<file path="src/rtl/mux_rr_nto1.sv">
// -----------------------------------------------------------------------------
// mux_rr_nto1
//
// Purpose
//   N:1 data multiplexer with internal round-robin arbitration. Each of the N
//   producer channels has its own valid/ready handshake. The selected word is
//   captured in an output register that has its own valid/ready handshake
//   towards a single shared consumer. The register may be reloaded in the same
//   cycle that it is drained, so sustained throughput is one word per clock.
//
// Optional feature
//   MUX_RR_LOCK_EN : when defined, a channel that is still valid and whose
//                    previous word is the one held in the output register is
//                    granted again, and the round-robin pointer is not moved.
//                    This keeps multi-beat bursts contiguous. When undefined,
//                    the pointer moves after every grant.
//
// Parameters
//   WIDTH : data width per channel (>= 1)
//   N     : number of input channels (>= 1, any value)
//   SELW  : width of sel_o, max(1, $clog2(N))
//
// Ports
//   clk      in   1        rising-edge clock
//   reset    in   1        synchronous, active-high reset
//   x_i      in   N*WIDTH  channel data, channel k = x_i[k*WIDTH +: WIDTH]
//   valid_i  in   N        channel k offers a word
//   ready_o  out  N        one-hot or zero; channel k word taken this cycle
//   y_o      out  WIDTH    registered selected data
//   valid_o  out  1        y_o holds a valid word
//   ready_i  in   1        consumer takes y_o this cycle
//   sel_o    out  SELW     channel index of the word held in y_o
// -----------------------------------------------------------------------------
module mux_rr_nto1 #(
    parameter  int WIDTH = 8,
    parameter  int N     = 4,
    localparam int SELW  = (N > 1) ? $clog2(N) : 1
) (
    input  logic                 clk,
    input  logic                 reset,
    input  logic [N*WIDTH-1:0]   x_i,
    input  logic [N-1:0]         valid_i,
    output logic [N-1:0]         ready_o,
    output logic [WIDTH-1:0]     y_o,
    output logic                 valid_o,
    input  logic                 ready_i,
    output logic [SELW-1:0]      sel_o
);

    // -------------------------------------------------------------------------
    // State
    // -------------------------------------------------------------------------
    logic             valid_q, valid_d;
    logic [WIDTH-1:0] y_q,     y_d;
    logic [SELW-1:0]  sel_q,   sel_d;
    logic [SELW-1:0]  ptr_q,   ptr_d;   // first channel to search next time

    // -------------------------------------------------------------------------
    // Arbitration signals
    // -------------------------------------------------------------------------
    logic             accept;           // output register may load this cycle
    logic             lock_hit;         // burst lock re-grants sel_q
    logic             grant_found;
    logic [SELW-1:0]  grant_idx;
    logic [N-1:0]     grant_onehot;

    // Channel index base+offset, wrapped modulo N. offset is always < N and
    // base is always < N, so a single subtraction is enough for any N.
    function automatic logic [SELW-1:0] wrap_idx(input logic [SELW-1:0] base,
                                                 input int              offset);
        int sum;
        sum = int'(base) + offset;
        if (sum >= N) begin
            sum = sum - N;
        end
        return SELW'(sum);
    endfunction

    // A drained or empty output register can take a new word.
    assign accept = !valid_q || ready_i;

`ifdef MUX_RR_LOCK_EN
    // The channel whose word is currently held is still offering data: keep
    // granting it until it drops valid_i.
    assign lock_hit = valid_q && valid_i[sel_q];
`else
    assign lock_hit = 1'b0;
`endif

    // -------------------------------------------------------------------------
    // Grant search: ptr, ptr+1, ..., N-1, 0, ... ; first valid channel wins.
    // -------------------------------------------------------------------------
    always_comb begin
        // NOTE: every variable assigned in a combinational block gets a default
        // first, so no path can leave it unassigned and infer a latch.
        grant_found = 1'b0;
        grant_idx   = '0;
        if (lock_hit) begin
            grant_found = 1'b1;
            grant_idx   = sel_q;
        end else begin
            for (int off = 0; off < N; off++) begin
                if (!grant_found && valid_i[wrap_idx(ptr_q, off)]) begin
                    grant_found = 1'b1;
                    grant_idx   = wrap_idx(ptr_q, off);
                end
            end
        end
    end

    always_comb begin
        grant_onehot = '0;
        if (grant_found) begin
            grant_onehot[grant_idx] = 1'b1;
        end
    end

    // No channel is acknowledged while reset is asserted or while the output
    // register is stalled by the consumer.
    assign ready_o = (accept && !reset) ? grant_onehot : '0;

    // -------------------------------------------------------------------------
    // Next-state logic
    // -------------------------------------------------------------------------
    always_comb begin
        valid_d = valid_q;
        y_d     = y_q;
        sel_d   = sel_q;
        ptr_d   = ptr_q;
        if (accept) begin
            if (grant_found) begin
                valid_d = 1'b1;
                y_d     = x_i[int'(grant_idx)*WIDTH +: WIDTH];
                sel_d   = grant_idx;
                // A locked re-grant leaves the pointer at sel_q+1, so the
                // search resumes there once the burst ends.
                if (!lock_hit) begin
                    if (int'(grant_idx) == N - 1) begin
                        ptr_d = '0;
                    end else begin
                        ptr_d = grant_idx + SELW'(1);
                    end
                end
            end else begin
                // Nothing to load: the held word (if any) was just consumed.
                valid_d = 1'b0;
            end
        end
    end

    // -------------------------------------------------------------------------
    // Registers
    // -------------------------------------------------------------------------
    always_ff @(posedge clk) begin
        // NOTE: sequential state uses non-blocking assignments so every
        // register samples its next value from the same pre-edge snapshot.
        if (reset) begin
            // NOTE: the data register is reset too, because y_o is a visible
            // output that must read zero after reset; it is a single word, not
            // a memory array, so the cost is one reset per bit.
            valid_q <= 1'b0;
            y_q     <= '0;
            sel_q   <= '0;
            ptr_q   <= '0;
        end else begin
            valid_q <= valid_d;
            y_q     <= y_d;
            sel_q   <= sel_d;
            ptr_q   <= ptr_d;
        end
    end

    assign valid_o = valid_q;
    assign y_o     = y_q;
    assign sel_o   = sel_q;

endmodule

</file>
<file path="config.mk">
export PLATFORM = ihp-sg13g2
export DESIGN_NAME = mux_rr_nto1
export DESIGN_NICKNAME = d
export VERILOG_FILES = /design/src/rtl/mux_rr_nto1.sv
export SDC_FILE = /design/constraint.sdc
export NUM_CORES = 1
export LEC_CHECK = 0
export BUFFER_PORTS_ARGS = -buffer_cell sg13g2_buf_4
export CAP_MARGIN = 20
export CORE_AREA = 18 18 81 84
export DETAILED_ROUTE_END_ITERATION = 8
export DIE_AREA = 0 0 99 102
export HOLD_SLACK_MARGIN = 0.15
export PLACE_DENSITY = 0.75
export SLEW_MARGIN = 25
export SYNTH_ARGS = -nofsm -noshare
export SYNTH_HDL_FRONTEND = slang
export SYNTH_SLANG_ARGS = --single-unit
</file>
<file path="constraint.sdc">
create_clock -name clk -period 1.9 [get_ports clk]
set_input_delay 0.57 -clock clk [delete_from_list [all_inputs] [get_ports clk]]
set_output_delay 0.57 -clock clk [all_outputs]
set_load 0.1 [all_outputs]
</file>
==> impl_metrics.csv, run 1 <==
group,metric,value,unit
yosys,syn_area,1690,um^2
routing,vias,967,
critical_path,critical_path.max_stage_delay,0.19,ns
floorplan,fp.dieW,99,um
clocking,numCtsBuffers,3,
yosys,ys_top_cells_by_count,"dfrbpq_1 (13), a21oi_1 (11), o21ai_1 (11), a221oi_1 (9), nand2_1 (9)",
timing,finalSetupTns,0,ns
yosys,ys_top_cells_by_area,"dfrbpq_1 (38%), a221oi_1 (7.7%), mux2_1 (6.4%), a21oi_1 (5.9%), o21ai_1 (5.9%)",
placement,port_buffers,53,
floorplan,core,4010,um^2
critical_path,required,1.33,ns
power,p_leak,0.114,uW
yosys,synth_top_area_share,0.376,
final_layout,drive_gt1_frac,0.425,
floorplan,ioPinCount,54,
placement,hpwl,4020,um
floorplan,n_tap_cell,0,
clocking,path_clk_slew,0.08,ns
routing,via_per_inst,5.40,
critical_path,timing.critical_path.mode_cell,"buf_4",
final_layout,stdcell_count,179,
timing,worstMarginPinSlew,0.213,ns
clocking,clkSinkCount,13,
timing,fin_crit_sh,0.972,
yosys,yosysWarnings,1,
timing,setup_viol,0,
placement,dp_cells,175,
clocking,post-cts-setup-buffers,0,
routing,firstDrtPassIters,4,
timing,drv_slew,0,
routing,routed_wl,4720,um
critical_path,path_cells,"buf_4 > inv_1 > nand2_1 > a221oi_1 > and2_1 > buf_4",
yosys,synth_area_leader_cell,"dfrbpq_1",
power,max-vdd-ir-drop,0.00273,V
routing,drt_iter0_markers,88,
global_route,first_global_vias,1007,
clocking,ctsResizeCount,0,
timing,min_period,1.85,ns
final_layout,nets,219,
clocking,clock_latency,0.19,ns
routing,drtAntennaViolNets,0,
yosys,synth_area_per_cell,16.0,um^2
power,powerDensity,324,nW/um^2
timing,finalClockSkew,0.00393,ns
timing,hold_viol_final,0,
floorplan,die-area,10100,um^2
yosys,ys_seq_area_frac,0.376,
placement,globalplace.congestion,0.513,
clocking,cts_tree,"built",
yosys,synth-main-ff-cell,"dfrbpq_1",
final_layout,n_antenna_cell,0,
global_route,grt_overflow,0,
global_route,grt_pass1_wl,7310,um
timing,fmax,541,MHz
power,power,836,uW
yosys,synthCells,106,
yosys,ys_seq_elements,13,
clocking,htreeDepth,1,
critical_path,cp-end-kind,"output pin",
run_status,status,"finished clean",
clocking,cts.path.max_buffers,2,
routing,remaining_drc_errors,0,
floorplan,std_cell_rows,17,
clocking,cts-root-buf,"buf_2",
final_layout,syn2layout_area_growth,52.6,%
timing,slew_headroom,0.915,
yosys,yosysMostFrequentCell,"dfrbpq_1",
critical_path,crit_type,"in -> out",
timing,drv_fanout,0,
run,maxCapViolCount,0,
floorplan,fp.dieH,102,um
global_route,grtUsageTotal,0.0681,
critical_path,slowest_stage,"a221oi_1",
routing,routedWlPerCell,26.3,um
global_route,antenna_found_initial,0,
min_path,hold_path.class,"reg -> reg",
timing,grt_setup_unrepaired,"yes",
floorplan,start_util,0.422,
critical_path,startpoint_type,"primary input",
yosys,yosysUniqueCellTypes,23,
critical_path,worst-path-max-fanout,3,
critical_path,crit_arrival,1.28,ns
global_route,grt_max_degree,9,
clocking,cts_hold_buf,0,
[stage by stage]
step	cell area, um^2	util	hold WS, ns	worst slack [ns]
global placement	2510	0.627	0.284	0.0575
finish	2580	0.644	0.313	0.0523
detailed placement	2510	0.627	0.299	0.0202
floorplan	1790	-	0.364	-0.101
global route	2580	0.644	0.339	-0.00701
CTS	2550	0.635	0.321	0.0189
[metal layers]
| metal | part of all wire | wire length [um] | global-route usage | up-vias |
|---|---|---|---|---|
| Metal1 | - | - | - | 524 |
| Metal2 | 0.63 | 2990 | 0.195 | 412 |
| Metal3 | 0.34 | 1620 | 0.0888 | 31 |
| Metal4 | 0.023 | 110 | 0 | 0 |
| Metal5 | 0 | 0 | 0 | - |
[cells by family (layout without fill, tap and decap cells)]
family | Yosys count | after routing | synth area share
other | 1 | 13 | 0.00429
muxes | 8 | 8 | 0.0986
AOI/OAI and AO/OA | 39 | 39 | 0.262
buffers and inverters | 13 | 74 | 0.0922
and+or+nand+nor | 32 | 32 | 0.167
DFF | 13 | 13 | 0.376
[worst max-delay path, delay by kind of cell]
kind                   cells  cell delay (ns)
buffers and inverters      3             0.29
and+or+nand+nor            2             0.22
AOI/OAI and AO/OA          1             0.19
[registers in the layout (all words and copies together), names as in the netlist]
register  count
valid_o       1
y_o           8
sel_o         2
ptr_q         2
[cell usage in the layout, fill, tap and decap left out]
cell      instances
buf_2             4
a21oi_2           7
mux4_1            1
o21ai_1          11
nand2_1           9
buf_8             3
inv_1             6
and3_2            2
or2_1             2
a21oi_1          10
nand3_1           1
buf_1            10
nand2b_2          1
nand2_2           6
nor2_2            1
mux2_1            6
nor2b_1           1
nor2_1            4
inv_2             1
tiehi            13
a21o_1            2
a221oi_1          9
nand2b_1          3
dfrbpq_1         13
buf_4            50
and2_1            2
mux2_2            1
[area by class of cell]
type                            count  area [um^2]
Fill cell                         197         1430
Tie cell                           13         94.3
Sequential cell                    13          637
Clock inverter                      1         5.44
Inverter                            6         34.5
Clock buffer                        3         27.2
Timing Repair Buffer               64          878
Multi-Input combinational cell     79          907
[worst paths after layout]
check | slack (ns) | from | cells past startpoint | endpoint
worst max-delay path | 0.05 | valid_i[3] | 6 | ready_o[1]
worst min-delay path | 0.31 | y_o[6] | 2 | y_o[6]
worst max register to register | 0.49 | ptr_q[1] | 8 | y_o[4]
worst min register to register | 0.31 | y_o[6] | 2 | y_o[6]
[where the power goes]
part / internal [uW] / total [uW] / switching (uW)
clock network: 33.5 / 96.7 / 63.1
registers: 401 / 413 / 12.3
logic: 130 / 326 / 196
(Power assumes the default switching activity.)
==> inputs of run 2 (changes only) <==
Settings changed: MAX_ROUTING_LAYER from default to Metal4.
==> impl_metrics.csv, run 2 (synthesis gave the netlist of run 1 again) <==
group,metric,value,unit
run_status,status,"finished clean",
routing,drt_iter0_markers,83,
power,max-vdd-ir-drop,0.00265,V
timing,grt_setup_unrepaired,"yes",
timing,min_period,1.85,ns
floorplan,fp.dieW,99,um
global_route,grt_pass1_wl,7320,um
clocking,numCtsBuffers,3,
timing,finalClockSkew,0.00715,ns
timing,fin_crit_sh,0.975,
run,maxCapViolCount,0,
clocking,clkSinkCount,13,
final_layout,drive_gt1_frac,0.425,
floorplan,core,4010,um^2
critical_path,crit_arrival,1.28,ns
global_route,first_global_vias,1009,
power,power,834,uW
final_layout,largest_register_ffs,8,
global_route,grt_max_degree,9,
final_layout,n_antenna_cell,0,
routing,routed_wl,4680,um
clocking,path_clk_slew,0.08,ns
timing,worstMarginPinSlew,0.214,ns
placement,port_buffers,53,
clocking,cts_tree,"built",
floorplan,die-area,10100,um^2
min_path,hold_path.class,"reg -> reg",
timing,drv_slew,0,
clocking,ctsResizeCount,0,
power,power.internal,564,uW
timing,fmax,540,MHz
final_layout,nets,219,
clocking,clock_latency,0.18,ns
placement,dpl_cell_area,2510,um^2
clocking,cts-root-buf,"buf_2",
floorplan,fp.dieH,102,um
final_layout,layout_commonest_cell,"buf_4",
timing,slew_headroom,0.915,
power,combPwrFrac,0.391,
final_layout,stdcell_area,2580,um^2
global_route,antenna_found_initial,0,
routing,remaining_drc_errors,0,
power,switching_share,0.324,
routing,via_per_inst,5.46,
final_layout,syn2layout_area_growth,52.6,%
clocking,post-cts-setup-buffers,0,
power,seq_power_share,0.495,
power,powerDensity,323,nW/um^2
timing,setup_viol,0,
global_route,grtUsageTotal,0.0940,
final_layout,fill_cells,197,
critical_path,rrSetupSlack,0.49,ns
clocking,cts_hold_buf,0,
critical_path,cp-end-kind,"output pin",
routing,routedWlPerCell,26.1,um
floorplan,start_util,0.422,
floorplan,std_cell_rows,17,
global_route,grt_overflow,0,
placement,hpwl,4020,um
routing,firstDrtPassIters,4,
power,p_leak,0.114,uW
timing,hold_viol_final,0,
timing,whs,0.313,ns
power,clkPwrFrac,0.114,
routing,drtAntennaViolNets,0,
clocking,cts.path.max_buffers,2,
critical_path,crit_type,"in -> out",
placement,globalplace.congestion,0.638,
final_layout,mostFrequentLayoutCells,"buf_4 (50), dfrbpq_1 (13), tiehi (13)",
final_layout,post-route-util,0.644,
timing,finalSetupTns,0,ns
floorplan,n_tap_cell,0,
timing,drv_fanout,0,
critical_path,startpoint_type,"primary input",
routing,vias,978,
floorplan,ioPinCount,54,
power,power_switching,270,uW
clocking,htreeDepth,1,
critical_path,required,1.33,ns
critical_path,worst-path-max-fanout,3,
==> run 2: cell counts in the layout (fill, tap and decap cells not counted) <==
No cell type changed its count.
==> run 2: worst paths after layout <==
| check | start | depth (start not counted) | endpoint |
|---|---|---|---|
| worst max-delay path | valid_i[3] | 6 | ready_o[1] |
| worst min-delay path | y_o[6] | 2 | y_o[6] |
| worst max register to register | ptr_q[1] | 8 | y_o[4] |
| worst min register to register | y_o[6] | 2 | y_o[6] |
==> run 2: worst max-delay path, stage by stage <==
cell	delay, ns
buf_4	0.06
inv_1	0.07
nand2_1	0.09
a221oi_1	0.19
and2_1	0.13
buf_4	0.16
==> run 2: layout make-up <==
| type | count | area [um^2] | area share |
|---|---|---|---|
| Timing Repair Buffer | 64 | 878 | 0.340 |
| Sequential cell | 13 | 637 | 0.246 |
| Inverter | 6 | 34.5 | 0.0133 |
| Clock buffer | 3 | 27.2 | 0.0105 |
| Tie cell | 13 | 94.3 | 0.0365 |
| Multi-Input combinational cell | 79 | 907 | 0.351 |
| Clock inverter | 1 | 5.44 | 0.00211 |
==> run 2: power by group through the flow <==
stage	clock [uW]	sequential [uW]	combinational, uW
after detailed placement	0	422	321
after floorplan	0	500	147
after global placement	0	420	315
final	94.9	413	326
after global routing	111	415	346
after CTS	98.5	413	321
==> run 2: layer usage <==
metal / track usage / wire [um] / part of all wire / vias up
Metal3: 0.0884 / 1590 / 0.34 / 38
Metal2: 0.195 / 2870 / 0.61 / 417
Metal5: - / 0 / 0 / -
Metal1: - / - / - / 523
Metal4: 0 / 217 / 0.046 / 0
==> run 2: through the flow <==
step | std cells | setup slack, ns
6_report | 179 | 0.0474
2_1_floorplan | 118 | -0.101
5_1_grt | 179 | -0.00701
3_5_place_dp | 175 | 0.0202
3_3_place_gp | 175 | 0.0575
4_1_cts | 179 | 0.0189
==> inputs of run 3 (changes only) <==
Settings changed: BUFFER_PORTS_ARGS -buffer_cell sg13g2_buf_4 to default, DONT_BUFFER_PORTS from default to 1, PLACE_DENSITY 0.75 to default.
==> impl_metrics.csv, run 3 (synthesis gave the netlist of run 1 again) <==
group,metric,value,unit
routing,routedWlPerCell,31.2,um
global_route,grt_max_degree,9,
floorplan,start_util,0.422,
global_route,grtUsageTotal,0.0789,
floorplan,ioPinCount,54,
run_status,status,"finished clean",
critical_path,crit_type,"in -> out",
global_route,antenna_found_initial,0,
floorplan,std_cell_rows,17,
clocking,cts-root-buf,"buf_2",
timing,drv_fanout,0,
power,p_leak,0.140,uW
global_route,first_global_vias,897,
clocking,cts_tree,"built",
run,maxCapViolCount,0,
clocking,numCtsBuffers,3,
critical_path,regToRegStartpoint,"ptr_q[1]",
power,power,762,uW
routing,firstDrtPassIters,4,
critical_path,crit_arrival,1.22,ns
routing,dr_wl_metal4,149,um
timing,drv_slew,0,
min_path,hold_start,"ptr_q[1]",
clocking,path_clk_slew,0.09,ns
critical_path,cp-end-kind,"output pin",
timing,fmax,558,MHz
routing,routed_wl,4090,um
critical_path,crit_start,"valid_i[2]",
routing,drtAntennaViolNets,0,
power,max-vdd-ir-drop,0.00374,V
final_layout,ff_latch_area,637,um^2
critical_path,required,1.33,ns
final_layout,drive_gt1_frac,0.183,
floorplan,die-area,10100,um^2
routing,via_per_inst,6.27,
min_path,hold_path.class,"reg -> reg",
routing,wl_metal3,1870,um
final_layout,post-route-util,0.479,
routing,drt_iter0_markers,56,
final_layout,nets,171,
timing,finalClockSkew,0.0101,ns
floorplan,core,4010,um^2
critical_path,rrSetupSlack,0.44,ns
final_layout,largest_register_ffs,8,
placement,dpl_cell_area,1890,um^2
clocking,post-cts-setup-buffers,0,
final_layout,syn2layout_area_growth,13.4,%
timing,slew_headroom,0.822,
critical_path,worst-path-max-fanout,5,
final_layout,mostFrequentLayoutCells,"dfrbpq_1 (13), tiehi (13), buf_1 (12)",
clocking,ctsResizeCount,0,
clocking,htreeDepth,1,
final_layout,fill_cells,246,
placement,port_buffers,0,
final_layout,stdcell_area,1920,um^2
routing,wl_metal2,2070,um
floorplan,fp.dieW,99,um
timing,setup_viol,0,
critical_path,startpoint_type,"primary input",
routing,remaining_drc_errors,0,
clocking,clkSinkCount,13,
power,powerDensity,397,nW/um^2
timing,whs,0.393,ns
timing,grt_setup_unrepaired,"no",
placement,hpwl,3450,um
clocking,cts.path.max_buffers,2,
clocking,clock_latency,0.18,ns
global_route,grt_overflow,0,
clocking,cts_hold_buf,0,
final_layout,n_antenna_cell,0,
routing,vias,822,
timing,worstMarginPinSlew,0.447,ns
final_layout,multi_input_area,896,um^2
floorplan,fp.dieH,102,um
timing,hold_viol_final,0,
global_route,grt_pass1_wl,6240,um
timing,min_period,1.79,ns
timing,fin_crit_sh,0.944,
floorplan,n_tap_cell,0,
placement,globalplace.congestion,0.660,
-- run 3: cell types whose count changed in the layout (fill, tap and decap cells not counted) --
cell	delta
a21oi_1	+1
a21oi_2	-1
buf_1	+2
buf_16	+2
buf_2	-1
buf_4	-50
buf_8	-1
nand2b_1	+1
nand2b_2	-1
-- run 3: worst max-delay path, cell delays in order --
cell      delay [ns]
nand2b_1        0.05
o21ai_1         0.06
a221oi_1        0.16
buf_1           0.18
nor2_2          0.08
buf_8           0.11
-- run 3: per-stage QoR --
stage / TNS [ns] / std cells / setup slack, ns
finish: 0 / 131 / 0.107
global route: 0 / 131 / 0.0515
CTS: 0 / 131 / 0.107
detailed placement: 0 / 127 / 0.107
global placement: 0 / 127 / 0.156
floorplan: -0.154 / 118 / -0.101
-- run 3: final cells by class --
| class | count | area share |
|---|---|---|
| multi-input cells | 79 | 0.467 |
| repair buffers | 16 | 0.117 |
| tie cells | 13 | 0.0491 |
| clock inverters | 1 | 0.00284 |
| inverters | 6 | 0.0180 |
| flip-flops and latches | 13 | 0.332 |
| clock buffers | 3 | 0.0142 |
-- run 3: metal layers --
metal	part of all wire	vias up	track usage
Metal1	-	426	-
Metal2	0.51	369	0.134
Metal3	0.46	27	0.0948
Metal4	0.036	0	0.00329
Metal5	0	-	-
-- run 3: report_power, final --
group          switching [uW]  internal, uW  total, uW
sequential               91.9           401        493
clock                    59.5          33.5       93.1
combinational             101          74.4        176
total                     252           509        762
-- run 3: path summary, 6_finish.rpt --
kind	endpoint	cells past startpoint
hold reg to reg	ptr_q[1]	2
setup reg to reg	y_o[7]	8
hold / removal	ptr_q[1]	2
setup / recovery	ready_o[2]	6
